`src/rtl/ahb_mem_slave_responder_if.sv`:
```
// AHB-Lite bus bundle between a master/decoder and one memory-backed responder.
interface ahb_mem_slave_responder_if #(
   parameter int ADDR_WIDTH = 32,
   parameter int DATA_WIDTH = 32
);
   logic                  hsel;
   logic [ADDR_WIDTH-1:0] haddr;
   logic [1:0]            htrans;
   logic                  hwrite;
   logic [2:0]            hsize;
   logic [2:0]            hburst;
   logic [DATA_WIDTH-1:0] hwdata;
   logic                  hready;
   logic                  hreadyout;
   logic [1:0]            hresp;
   logic [DATA_WIDTH-1:0] hrdata;

   modport master (
      output hsel, haddr, htrans, hwrite, hsize, hburst, hwdata, hready,
      input  hreadyout, hresp, hrdata
   );

   modport slave (
      input  hsel, haddr, htrans, hwrite, hsize, hburst, hwdata, hready,
      output hreadyout, hresp, hrdata
   );
endinterface

```
`src/rtl/ahb_mem_slave_responder.sv`:
```
// AHB-Lite responder over a word-addressed memory: programmable wait states,
// two-cycle ERROR on bad size/alignment/range, byte-lane writes, full-word reads.
module ahb_mem_slave_responder #(
   parameter int ADDR_WIDTH  = 32,
   parameter int DATA_WIDTH  = 32,
   parameter int MEM_WORDS   = 64,
   parameter int WAIT_STATES = 0
) (
   input logic                      hclk,
   input logic                      hreset,
   ahb_mem_slave_responder_if.slave bus
);
   localparam int IDX_W = (MEM_WORDS > 1) ? $clog2(MEM_WORDS) : 1;

   typedef enum logic [2:0] {S_IDLE, S_WAIT, S_DATA, S_ERR1, S_ERR2} state_t;

   typedef struct packed {
      logic [IDX_W+1:0] addr;
      logic             write;
      logic [1:0]       size;
   } req_t;

   state_t                state_q, state_d;
   req_t                  req_q;
   logic [3:0]            cnt_q;
   logic [DATA_WIDTH-1:0] mem [MEM_WORDS];

   logic        can_accept, accept, bad_req, oob;
   logic [29:0] off;
   logic [3:0]  be;
   logic        rdy;
   logic        err;
   logic [DATA_WIDTH-1:0] rdata;

   logic unused_bits;
   assign unused_bits = ^{bus.haddr[ADDR_WIDTH-1:30], bus.hburst};

   // Only states that present hreadyout=1 close an address phase.
   assign can_accept = (state_q == S_IDLE) || (state_q == S_DATA) || (state_q == S_ERR2);
   assign accept     = can_accept && bus.hsel && bus.hready && bus.htrans[1];

   assign off     = bus.haddr[29:0];
   assign oob     = (32'(off) >= 32'(MEM_WORDS * 4));
   assign bad_req = (bus.hsize > 3'd2)
                 || ((bus.hsize == 3'd1) && bus.haddr[0])
                 || ((bus.hsize == 3'd2) && (bus.haddr[1:0] != 2'b00))
                 || oob;

   always_ff @(posedge hclk or posedge hreset) begin
      if (hreset) begin
         state_q <= S_IDLE;
         req_q   <= '0;
         cnt_q   <= '0;
      end else begin
         state_q <= state_d;
         if (accept) begin
            req_q.addr  <= bus.haddr[IDX_W+1:0];
            req_q.write <= bus.hwrite;
            req_q.size  <= bus.hsize[1:0];
            cnt_q       <= 4'(WAIT_STATES);
         end else if (state_q == S_WAIT) begin
            cnt_q <= cnt_q - 4'd1;
         end
      end
   end

   always_comb begin
      state_d = state_q;
      case (state_q)
         S_WAIT: if (cnt_q <= 4'd1) state_d = S_DATA;
         S_ERR1: state_d = S_ERR2;
         default: begin
            if (accept) begin
               if (bad_req)              state_d = S_ERR1;
               else if (WAIT_STATES > 0) state_d = S_WAIT;
               else                      state_d = S_DATA;
            end else begin
               state_d = S_IDLE;
            end
         end
      endcase
   end

   always_comb begin
      rdy   = 1'b1;
      err   = 1'b0;
      rdata = '0;
      case (state_q)
         S_WAIT: rdy = 1'b0;
         S_ERR1: begin rdy = 1'b0; err = 1'b1; end
         S_ERR2: err = 1'b1;
         S_DATA: if (!req_q.write) rdata = mem[req_q.addr[IDX_W+1:2]];
         default: ;
      endcase
   end

   assign bus.hreadyout = rdy;
   assign bus.hresp     = {1'b0, err};
   assign bus.hrdata    = rdata;

   // Lane enables follow AHB little-endian byte placement on hwdata.
   always_comb begin
      case (req_q.size)
         2'd0:    be = 4'b0001 << req_q.addr[1:0];
         2'd1:    be = req_q.addr[1] ? 4'b1100 : 4'b0011;
         default: be = 4'b1111;
      endcase
   end

   // Memory is deliberately not reset; a write commits at the edge closing DATA.
   always_ff @(posedge hclk) begin
      if (!hreset && (state_q == S_DATA) && req_q.write) begin
         for (int b = 0; b < 4; b++)
            if (be[b]) mem[req_q.addr[IDX_W+1:2]][8*b +: 8] <= bus.hwdata[8*b +: 8];
      end
   end
endmodule

```
`src/flat_wrapper.sv`:
```
// flat-port wrapper written by rule: the top's interface ports become plain ports
module ahb_mem_slave_responder_flat 
#(
   parameter int ADDR_WIDTH  = 32,
   parameter int DATA_WIDTH  = 32,
   parameter int MEM_WORDS   = 64,
   parameter int WAIT_STATES = 0
)
  (hclk, hreset, bus_hsel, bus_haddr, bus_htrans, bus_hwrite, bus_hsize, bus_hburst, bus_hwdata, bus_hready, bus_hreadyout, bus_hresp, bus_hrdata);
  ahb_mem_slave_responder_if #(.ADDR_WIDTH(ADDR_WIDTH), .DATA_WIDTH(DATA_WIDTH)) bus_i ();
  input logic hclk;
  input logic hreset;
  input wire logic [$bits(bus_i.hsel)-1:0] bus_hsel;
  input wire logic [$bits(bus_i.haddr)-1:0] bus_haddr;
  input wire logic [$bits(bus_i.htrans)-1:0] bus_htrans;
  input wire logic [$bits(bus_i.hwrite)-1:0] bus_hwrite;
  input wire logic [$bits(bus_i.hsize)-1:0] bus_hsize;
  input wire logic [$bits(bus_i.hburst)-1:0] bus_hburst;
  input wire logic [$bits(bus_i.hwdata)-1:0] bus_hwdata;
  input wire logic [$bits(bus_i.hready)-1:0] bus_hready;
  output wire logic [$bits(bus_i.hreadyout)-1:0] bus_hreadyout;
  output wire logic [$bits(bus_i.hresp)-1:0] bus_hresp;
  output wire logic [$bits(bus_i.hrdata)-1:0] bus_hrdata;
  assign bus_i.hsel = bus_hsel;
  assign bus_i.haddr = bus_haddr;
  assign bus_i.htrans = bus_htrans;
  assign bus_i.hwrite = bus_hwrite;
  assign bus_i.hsize = bus_hsize;
  assign bus_i.hburst = bus_hburst;
  assign bus_i.hwdata = bus_hwdata;
  assign bus_i.hready = bus_hready;
  assign bus_hreadyout = bus_i.hreadyout;
  assign bus_hresp = bus_i.hresp;
  assign bus_hrdata = bus_i.hrdata;
  ahb_mem_slave_responder #(.ADDR_WIDTH(ADDR_WIDTH), .DATA_WIDTH(DATA_WIDTH), .MEM_WORDS(MEM_WORDS), .WAIT_STATES(WAIT_STATES)) u_core (.hclk(hclk), .hreset(hreset), .bus(bus_i));
endmodule
```
`config.mk`:
```
export PLATFORM = ihp-sg13g2
export DESIGN_NAME = ahb_mem_slave_responder_flat
export DESIGN_NICKNAME = d
export VERILOG_FILES = /design/src/rtl/ahb_mem_slave_responder_if.sv /design/src/rtl/ahb_mem_slave_responder.sv /design/src/flat_wrapper.sv
export SDC_FILE = /design/constraint.sdc
export NUM_CORES = 2
export LEC_CHECK = 0
export ABC_CLOCK_PERIOD_IN_PS = 1400
export CAP_MARGIN = 15
export CORE_MARGIN = 20
export CORE_UTILIZATION = 49
export CTS_BUF_LIST = sg13g2_buf_8
export DETAILED_ROUTE_END_ITERATION = 8
export DONT_BUFFER_PORTS = 1
export GPL_TIMING_DRIVEN = 0
export PLACE_DENSITY = 0.74
export SYNTH_ARGS = -nofsm -noshare
export SYNTH_HDL_FRONTEND = slang
export SYNTH_SLANG_ARGS = --single-unit
```
`constraint.sdc`:
```
create_clock -name hclk -period 1.4 [get_ports hclk]
set_input_delay 0.14 -clock hclk [delete_from_list [all_inputs] [get_ports hclk]]
set_output_delay 0.14 -clock hclk [all_outputs]
set_load 0.1 [all_outputs]
```
`ihp-sg13g2_excerpts/config.mk`:
```
# Excerpt of ihp-sg13g2/config.mk
# A value set with ?= is a default, which the design's own settings replace.
export DONT_USE_CELLS += \
sg13g2_lgcp_1 \
sg13g2_sighold \
sg13g2_slgcp_1 \
sg13g2_dfrbp_2
export IO_PLACER_V ?= Metal2
export IO_PLACER_H ?= Metal3
export CORE_MARGIN ?= 17.5
export PLACE_DENSITY ?= 0.65
export MIN_ROUTING_LAYER    ?= Metal2
export MAX_ROUTING_LAYER    ?= Metal5
```
`ihp-sg13g2_excerpts/tech.lef`:
```
# Excerpt of ihp-sg13g2/lef/sg13g2_tech.lef
LAYER Metal2
  TYPE ROUTING ;
  DIRECTION VERTICAL ;
  PITCH 0.48 ;
  WIDTH 0.20 ;
END Metal2
LAYER Metal3
  TYPE ROUTING ;
  DIRECTION HORIZONTAL ;
  PITCH 0.42 ;
  WIDTH 0.20 ;
END Metal3
LAYER Metal4
  TYPE ROUTING ;
  DIRECTION VERTICAL ;
  PITCH 0.48 ;
  WIDTH 0.20 ;
END Metal4
LAYER Metal5
  TYPE ROUTING ;
  DIRECTION HORIZONTAL ;
  PITCH 0.42 ;
  WIDTH 0.20 ;
END Metal5
# Excerpt of ihp-sg13g2/lef/sg13g2_stdcell.lef
SITE CoreSite
  CLASS CORE ;
  SIZE 0.48 BY 3.78 ;
END CoreSite
```
`ihp-sg13g2_excerpts/setRC.tcl`:
```
# Excerpt of ihp-sg13g2/setRC.tcl
# kohm/um and pF/um, for estimates until the routed wires are extracted.
set_layer_rc -layer Metal2 -resistance 2.53519E-03 -capacitance 1.69121E-04
set_layer_rc -layer Metal3 -resistance 1.54329E-03 -capacitance 1.82832E-04
set_layer_rc -layer Metal4 -resistance 6.31424E-04 -capacitance 1.66454E-04
set_layer_rc -layer Metal5 -resistance 6.84051E-04 -capacitance 8.57431E-05
set_wire_rc -signal -resistance 2.07259E-03 -capacitance 1.73072E-04
set_wire_rc -clock -resistance 2.48603E-03 -capacitance 1.44812E-04
```
`ihp-sg13g2_excerpts/cells.lib`:
```
/* Parts of the Liberty data used for synthesis and timing (excerpt, values as in the source). It
   holds, for a selection of cell families, the type with the most instances after synthesis. It
   also covers part of the worst setup path after synthesis. Some of that path's arcs have their
   delay table, with only the index points near the path's slews and loads. Everything else is left
   out. */
/* ihp-sg13g2/lib/sg13g2_stdcell_typ_1p20V_25C.lib */
library (sg13g2_stdcell_typ_1p20V_25C) {
  delay_model : table_lookup;
  capacitive_load_unit (1,pf);
  leakage_power_unit : "1pW";
  time_unit : "1ns";
  voltage_unit : "1V";
  nom_temperature : 25;
  nom_voltage : 1.2;
  operating_conditions (sg13g2_stdcell_typ_1p20V_25C) {
    process : 1;
    temperature : 25;
    voltage : 1.2;
  }
  lu_table_template (TIMING_DELAY_7x7ds1) {
    variable_1 : input_net_transition;
    variable_2 : total_output_net_capacitance;
  }
  cell (sg13g2_a21oi_1) {
    area : 9.072;
    pin (Y) {
      direction : "output";
      function : "!((A1*A2)+B1)";
      timing () {
        related_pin : "A2";
        timing_sense : negative_unate;
        timing_type : combinational;
        cell_rise (TIMING_DELAY_7x7ds1) {
          index_1 ("0.0186, 0.0966, 0.174");
          index_2 ("0.039, 0.0648, 0.108, 0.18");
          values ( \
            "0.276798, 0.42621, 0.675843, 1.09195", \
            "0.310125, 0.459486, 0.709508, 1.12567", \
            "0.338835, 0.488364, 0.738427, 1.15533" \
          );
        }
      }
    }
    pin (A1) {
      direction : "input";
      capacitance : 0.00301392;
      rise_capacitance : 0.00298592;
      fall_capacitance : 0.00304192;
    }
    pin (A2) {
      direction : "input";
      capacitance : 0.00304949;
      rise_capacitance : 0.00309582;
      fall_capacitance : 0.00300316;
    }
    pin (B1) {
      direction : "input";
      capacitance : 0.00287829;
      rise_capacitance : 0.0029488;
      fall_capacitance : 0.00280779;
    }
  }
  cell (sg13g2_and4_1) {
    area : 14.5152;
    pin (X) {
      direction : "output";
      function : "(A*B*C*D)";
      timing () {
        related_pin : "A";
        timing_sense : positive_unate;
        timing_type : combinational;
        cell_fall (TIMING_DELAY_7x7ds1) {
          index_1 ("0.0186, 0.0966");
          index_2 ("0.001, 0.0234");
          values ( \
            "0.0635453, 0.120534", \
            "0.0992837, 0.157571" \
          );
        }
      }
    }
    pin (A) {
      direction : "input";
      capacitance : 0.00236977;
      rise_capacitance : 0.0023564;
      fall_capacitance : 0.00238314;
    }
    pin (B) {
      direction : "input";
      capacitance : 0.00249579;
      rise_capacitance : 0.00253026;
      fall_capacitance : 0.00246131;
    }
    pin (C) {
      direction : "input";
      capacitance : 0.00249119;
      rise_capacitance : 0.00253497;
      fall_capacitance : 0.00244741;
    }
    pin (D) {
      direction : "input";
      capacitance : 0.00249915;
      rise_capacitance : 0.00255237;
      fall_capacitance : 0.00244592;
    }
  }
  cell (sg13g2_buf_4) {
    area : 14.5152;
    cell_leakage_power : 337.354;
    pin (X) {
      direction : "output";
      function : "A";
    }
    pin (A) {
      direction : "input";
      capacitance : 0.00370215;
      rise_capacitance : 0.0038592;
      fall_capacitance : 0.00354511;
    }
  }
  cell (sg13g2_buf_8) {
    area : 23.5872;
    pin (X) {
      direction : "output";
      function : "A";
      timing () {
        related_pin : "A";
        timing_sense : positive_unate;
        timing_type : combinational;
        cell_rise (TIMING_DELAY_7x7ds1) {
          index_1 ("0.0186, 0.0966");
          index_2 ("0.001, 0.1872");
          values ( \
            "0.0558704, 0.128711", \
            "0.0936785, 0.167695" \
          );
        }
      }
    }
    pin (A) {
      direction : "input";
      capacitance : 0.00856578;
      rise_capacitance : 0.00870885;
      fall_capacitance : 0.00842272;
    }
  }
  cell (sg13g2_dfrbpq_1) {
    area : 48.9888;
    cell_leakage_power : 510.516;
    pin (Q) {
      direction : "output";
      function : "IQ";
      timing () {
        related_pin : "CLK";
        timing_sense : non_unate;
        timing_type : rising_edge;
        cell_rise (TIMING_DELAY_7x7ds1) {
          index_1 ("0.0186, 0.0966");
          index_2 ("0.001, 0.0234");
          values ( \
            "0.156312, 0.221556", \
            "0.193883, 0.259702" \
          );
        }
      }
    }
    pin (CLK) {
      direction : "input";
      capacitance : 0.00276968;
      rise_capacitance : 0.00296935;
      fall_capacitance : 0.00253673;
    }
    pin (D) {
      direction : "input";
      capacitance : 0.00141962;
      rise_capacitance : 0.00140953;
      fall_capacitance : 0.00142972;
    }
    pin (RESET_B) {
      direction : "input";
      capacitance : 0.00508666;
      rise_capacitance : 0.00509659;
      fall_capacitance : 0.00507838;
    }
    ff (IQ,IQN) {
      clear : "RESET_B'";
      clocked_on : "CLK";
      next_state : "D";
    }
  }
  cell (sg13g2_mux2_1) {
    area : 18.144;
    cell_leakage_power : 246.339;
    pin (X) {
      direction : "output";
      function : "(!S*A0)+(S*A1)";
    }
    pin (A0) {
      direction : "input";
      capacitance : 0.00278055;
      rise_capacitance : 0.00282301;
      fall_capacitance : 0.00273808;
    }
    pin (A1) {
      direction : "input";
      capacitance : 0.00288461;
      rise_capacitance : 0.0029269;
      fall_capacitance : 0.00284232;
    }
    pin (S) {
      direction : "input";
      capacitance : 0.00505031;
      rise_capacitance : 0.00509659;
      fall_capacitance : 0.00500403;
    }
  }
}
```
== After elaboration in Yosys (flattened, before gate mapping) ==
Memory sizes are Yosys's and may differ from the RTL's.
Cells that the tools add are included.

* Bits in registers: 18
* Memory bits (writable): 2048
* Input bits: 77
* Output and inout bits: 35
* Word-level logic and storage cells: 62
* Memories kept: 1

{| class="wikitable"
|+ Memories
! name !! words !! width !! read ports !! clocked after memory_dff !! wr ports !! line !! RTL
|-
| u_core.mem || 64 || 32 || 1 || 0 || 1 || ahb_mem_slave_responder.sv:26 || <nowiki>logic [DATA_WIDTH-1:0] mem [MEM_WORDS];</nowiki>
|}

* Add/subtract/negate cells: 1
* Magnitude comparators: 3
* Eq/ne operators: 8
* Shift-type cells: 1
* Mux-type cells: 24
* Reduce and logical (&&, ||, !) cells: 19

{| class="wikitable"
|+ Operators by type and width
! operator !! count
|-
| $mux W32 || 2
|-
| $ge A30 B9 Y1 const B || 1
|-
| $mux W1 || 15
|-
| $mux W4 || 3
|-
| $eq A3 B2 Y1 const B || 3
|-
| $pmux W4 S2 || 1
|-
| $logic_and A1 B1 Y1 || 7
|-
| $eq A3 B1 Y1 const B || 2
|-
| $pmux W3 S2 || 1
|-
| $logic_or A1 B1 Y1 || 5
|-
| $le A4 B1 Y1 const B || 1
|-
| $reduce_bool A2 Y1 || 2
|-
| $reduce_or A2 Y1 || 2
|-
| $shl A1 B2 Y4 const A || 1
|-
| $sub A4 B1 Y4 const B || 1
|-
| $eq A3 B3 Y1 const B || 1
|-
| $gt A3 B2 Y1 const B || 1
|-
| $logic_not A3 Y1 || 1
|-
| $mux W3 || 1
|-
| $eq A2 B1 Y1 const B || 1
|-
| $logic_not A2 Y1 || 1
|-
| $mux W2 || 1
|-
| $ne A2 B2 Y1 const B || 1
|-
| $logic_not A1 Y1 || 1
|}

== Longest topological paths before layout ==
* Word-level depth: 8
* Mapped depth: 11
* Mapped depth without buffers: 6

== Worst setup path before layout ==
Ideal clock, no wire load.

* Kind: reg-to-output
* From: reg u_core.req_q[7] (netlist bit)
* To: out bus_hrdata[13]
* Arrival: 1640 ps
* Data required time: 1260 ps
* Path slack: -380 ps
* Stages on the path, launching flop included: 11
* Path buffers: 4
* Path through: dfrbpq_1 buf_4 buf_16 buf_8 buf_2 and2_1 a21oi_1 a221oi_1 nand2_1 and4_1 a21oi_1

* Cells in the longest elaborated chain, start to end: 3

{| class="wikitable"
|+ Ends and longest elaborated chain
! item !! line !! RTL
|-
| start: declaration || ahb_mem_slave_responder.sv:24 || <nowiki>req_t req_q;</nowiki>
|-
| $mem_v2 Z64 W32 || -- ||
|-
| $mux W32 || ahb_mem_slave_responder.sv:92 || <nowiki>S_DATA: if (!req_q.write) rdata = mem[req_q.addr[IDX_W+1:2]];</nowiki>
|-
| $mux W32 || ahb_mem_slave_responder.sv:88 || <nowiki>case (state_q)</nowiki>
|-
| end: declaration || flat_wrapper.sv:23 || <nowiki>output wire logic [$bits(bus_i.hrdata)-1:0] bus_hrdata;</nowiki>
|}

No other way between the ends.

== Worst setup path in the final report ==
* From: reg u_core.req_q[5] (netlist bit)
* To: out bus_hrdata[27]

The elaborated chain is that of the path after synthesis.

== The excerpt's cells in the synthesized netlist ==
{| class="wikitable"
|+ Instances and area
! cell !! count !! area of all instances (um2)
|-
| mux2_1 || 2427 || 44035.5
|-
| dfrbpq_1 || 2066 || 101210.9
|-
| buf_4 || 357 || 5181.9
|-
| a21oi_1 || 187 || 1696.5
|-
| buf_8 || 179 || 4222.1
|-
| and4_1 || 30 || 435.5
|-
| types not in the excerpt (33) || 2063 || 24940.0
|-
| all cells || 7309 || 181722.3
|}

== Cell delays on the worst setup path before layout ==
Ideal clock, no wire load.

* Kind: reg-to-output
* Launch clock arrival: 0.0000 ns

{| class="wikitable"
|+ Arc by arc
! cell !! arc !! transitions !! input transition (ns) !! load capacitance (pF) !! arc delay (ns) !! arrival at the output (ns)
|-
| dfrbpq_1 || CLK to Q || rise to rise || 0.0000 || 0.0039 || 0.1557 || 0.1557
|-
| buf_4 || A to X || rise to rise || 0.0281 || 0.0226 || 0.0936 || 0.2493
|-
| buf_16 || A to X || rise to rise || 0.0400 || 0.0569 || 0.0774 || 0.3267
|-
| buf_8 || A to X || rise to rise || 0.0289 || 0.0355 || 0.0744 || 0.4012
|-
| buf_2 || A to X || rise to rise || 0.0315 || 0.0553 || 0.1445 || 0.5457
|-
| and2_1 || A to X || rise to rise || 0.1214 || 0.0031 || 0.1118 || 0.6575
|-
| a21oi_1 || A2 to Y || rise to fall || 0.0303 || 0.0030 || 0.0564 || 0.7139
|-
| a221oi_1 || A2 to Y || fall to rise || 0.0466 || 0.0031 || 0.1482 || 0.8621
|-
| nand2_1 || B to Y || rise to fall || 0.1092 || 0.0024 || 0.0687 || 0.9308
|-
| and4_1 || A to X || fall to fall || 0.0372 || 0.0030 || 0.0772 || 1.0080
|-
| a21oi_1 || A2 to Y || fall to rise || 0.0247 || 0.1000 || 0.6322 || 1.6402
|}

* Arrival: 1.6402 ns
* Data required time: 1.2600 ns
* Path slack: -0.3802 ns

==> results.sh <==
export IMPL_finClkSkew_ps=40.88
export IMPL_finalHoldViolCount=0
export IMPL_synth_cell_type_count=39
export IMPL_start_kind="register"
export IMPL_critPathArrivalTime_ps=3010
export IMPL_num_vias=84302
export IMPL_setup_violations=2084
export IMPL_crit_family="compound AO/OA/AOI/OAI gates"
export IMPL_syn2layout_area_growth_pct=26.27
export IMPL_first_iter_violations=13233
export IMPL_crit_required_ps=1260
export IMPL_place_ws_ps=-4386
export IMPL_dieHeight_um=649.0
export IMPL_grt_max_degree=17
export IMPL_slowest_delay_ps=400
export IMPL_cts_reportedPaths_clkPinSlew_ps=40
export IMPL_rsz0062_at_grt="yes"
export IMPL_outcome="finished, violations left"
export IMPL_final_common_cell="mux2_1"
export IMPL_worstSetupPathType="register to output pin"
export IMPL_synth_top_area_share_pct=55.70
export IMPL_crit_buf_inv=7
export IMPL_maxSlewViolCount=0
export IMPL_crit_chain="buf_16, buf_16, buf_16, inv_2, buf_8, buf_2, buf_2, a221oi_1, o21ai_1, a22oi_1, and4_1, a21oi_2"
export IMPL_root_buffer="buf_8"
export IMPL_nWellTaps=0
export IMPL_die_w_um=649.0
export IMPL_cts_tree="built"
export IMPL_comb_power_share_pct=36.9
export IMPL_cap_violations=0
export IMPL_syn_area_um2=181700
export IMPL_finalWorstSetupSlack_ps=-1754
export IMPL_wl_metal4_um=141700
export IMPL_drc=0
export IMPL_cpMostUsedCell="buf_16"
export IMPL_metal3_length_um=324000
export IMPL_ys_seq_elements=2066
export IMPL_drive_gt1_share_pct=16.98
export IMPL_antenna_left=0
export IMPL_tightest_slew_ps=720.0
export IMPL_num_rows=160
export IMPL_hp_class="input pin to async pin"
export IMPL_fill_cells=16452
export IMPL_insertion_delay_ps=570
export IMPL_synth_top_area_cell="dfrbpq_1"
export IMPL_first_global_vias=76260
export IMPL_violations="fanout limit, setup timing"
export IMPL_top_layer="Metal5"
export IMPL_first_pass_iters=5
export IMPL_path_max_fanout=8
export IMPL_grt_antenna_before_repair=28
export IMPL_fin_setup_tns_ps=-1361920
export IMPL_core_area_um2=368100
export IMPL_avgSynthCellArea_um2=24.86
export IMPL_min_period_ps=3154
export IMPL_die_area_um2=421200
export IMPL_leakage_nw=10700
export IMPL_cp_num_cells=12
export IMPL_seq_power_share_pct=44.7
export IMPL_ys_seq_area_share_pct=55.70
export IMPL_powerDensity_nw_per_um2=827.9
export IMPL_cts_path_max_buffers=4
export IMPL_routed_wl_um=784300
export IMPL_metal2_length_um=268400
export IMPL_grt_ovfl_total=0
export IMPL_start_util_pct=49.37
export IMPL_viasPerCell=7.809
export IMPL_p_int_mw=130.4
export IMPL_drv_fanout=12
export IMPL_wl_per_cell_um=72.65
export IMPL_grt_pass1_wl_um=964300
export IMPL_numPortBuffers=0
export IMPL_clkPwrFrac_pct=18.4
export IMPL_vdd_ir_drop_max_mv=37.45
export IMPL_fmax_ghz=0.3171
export IMPL_rr_worst_depth=15
export IMPL_gp_congestion=0.6125
export IMPL_track_usage_pct=22.82
export IMPL_htree_levels=6
export IMPL_pin_count=112
export IMPL_numCtsBuffers=340
export IMPL_slew_headroom_pct=71.29
export IMPL_nets=10811
export IMPL_cts_sinks=2066
export IMPL_final_cell_mix="2,407 x mux2_1, 2,061 x dfrbpq_1, 2,048 x tiehi"
export IMPL_dpl_hpwl_um=588800
export IMPL_yosys_top_cells_area="dfrbpq_1 56%, mux2_1 24%, mux4_1 3.2%, buf_4 2.9%, buf_8 2.3%"
export IMPL_fin_crit_sh_pct=225.3
export IMPL_cp_end_kind="output pin"
export IMPL_worst_path_max_delay_cell="a21oi_2"
export IMPL_yosysWarnings=1
export IMPL_netlist_instances=7309
export IMPL_switching_share_pct=31.37
export IMPL_switchingPower_mw=59.60
cell families after synthesis:
kind of cell,after synthesis,share of synthesized area [%]
buf+inv,932,7.046
simple gates,754,3.939
compound gates,972,5.847
other cells,2,0.007988
xor+xnor,3,0.02396
flops,2066,55.70
mux,2580,27.44
tightest hold or removal path, cell delays in order:
cell	delay, ps
inv_2	20
buf_1	120
buf_1	240
power groups by stage:
stage / sequential (mW) / clock (mW) / combinational [mW]
2_1_floorplan: 85.2 / 0 / 20.0
3_3_place_gp: 85.5 / 0 / 42.6
3_5_place_dp: 85.6 / 0 / 49.6
4_1_cts: 84.8 / 33.7 / 62.2
5_1_grt: 85.0 / 35.9 / 67.4
6_report: 84.9 / 34.9 / 70.2
per-layer routing:
metal   vias up  GRT usage [%]
Metal4     2166          10.30
Metal3     8878          35.80
Metal5        -          3.846
Metal1    33467              -
Metal2    39791          42.44
flip-flops by register name, summed over array words and instances (netlist names):
register and flops:
u_core.state_q 3, u_core.cnt_q 4, u_core.req_q 11, u_core.mem 2048
cell usage after synthesis:
| cell type | count |
|---|---|
| xor2_1 | 2 |
| inv_2 | 1 |
| and3_1 | 23 |
| o21ai_1 | 197 |
| buf_8 | 179 |
| dfrbpq_1 | 2066 |
| nand3b_1 | 11 |
| nand2_2 | 12 |
| nor2b_1 | 36 |
| buf_1 | 272 |
| mux2_1 | 2427 |
| nand2_1 | 152 |
| nand2b_1 | 38 |
| inv_1 | 17 |
| mux4_1 | 153 |
| xnor2_1 | 1 |
| a21o_1 | 48 |
| tielo | 1 |
| nor2b_2 | 21 |
| a21oi_2 | 1 |
| or2_1 | 6 |
| nor3_2 | 37 |
| inv_4 | 1 |
| a221oi_1 | 183 |
| a21oi_1 | 187 |
| or3_1 | 4 |
| nand4_1 | 8 |
| buf_2 | 95 |
| buf_4 | 357 |
| tiehi | 1 |
| a22oi_1 | 356 |
| and2_1 | 47 |
| nor3_1 | 18 |
| nor2_1 | 98 |
| nor4_1 | 17 |
| nor2_2 | 32 |
| nand3_1 | 164 |
| buf_16 | 10 |
| and4_1 | 30 |
stage by stage:
step                power, mW  hold WS [ps]  utilization (%)  cells  instance area (um2)
floorplan               105.2         271.3                -   9356               198100
global placement        128.1         274.5            53.82   9356               198100
detailed placement      135.2         273.1            55.07   9947               202700
CTS                     180.7         2.747            61.18  10641               225200
global route            188.3         7.665            62.28  10757               229300
finish                  190.0         137.2            62.34  10795               229500
worst paths after layout:
kind	start	endpoint	slack (ps)
hold / removal	hreset	u_core.cnt_q[3]	140
max in group asynchronous	hreset	u_core.req_q[9]	940
min in group hclk	bus_hsize[1]	u_core.req_q[1]	140
setup / recovery	u_core.req_q[5]	bus_hrdata[27]	-1750
hold reg to reg	u_core.mem[11][9]	u_core.mem[11][9]	320
setup reg to reg	u_core.req_q[7]	u_core.mem[20][14]	-950
area by class of cell:
class	instances	area [um2]	area share (%)
repair buffers	1051	20050	8.737
diodes	50	272.2	0.1186
plain buffers	898	16220	7.068
tie cells	2049	14870	6.480
clock buffers	349	8232	3.587
flip-flops and latches	2066	101200	44.11
multi-input cells	4309	68470	29.84
inverters	19	117.9	0.05139
clock inverters	4	25.40	0.01107
timing repair:
action	CTS	global route
gates resized for setup	1262	360
endpoints found under the hold margin	115	1
endpoints found under the setup margin	2085	2089
hold buffers	53	1
setup buffers	291	124
pin swaps	220	203
Power figures use the tool's default switching activity.
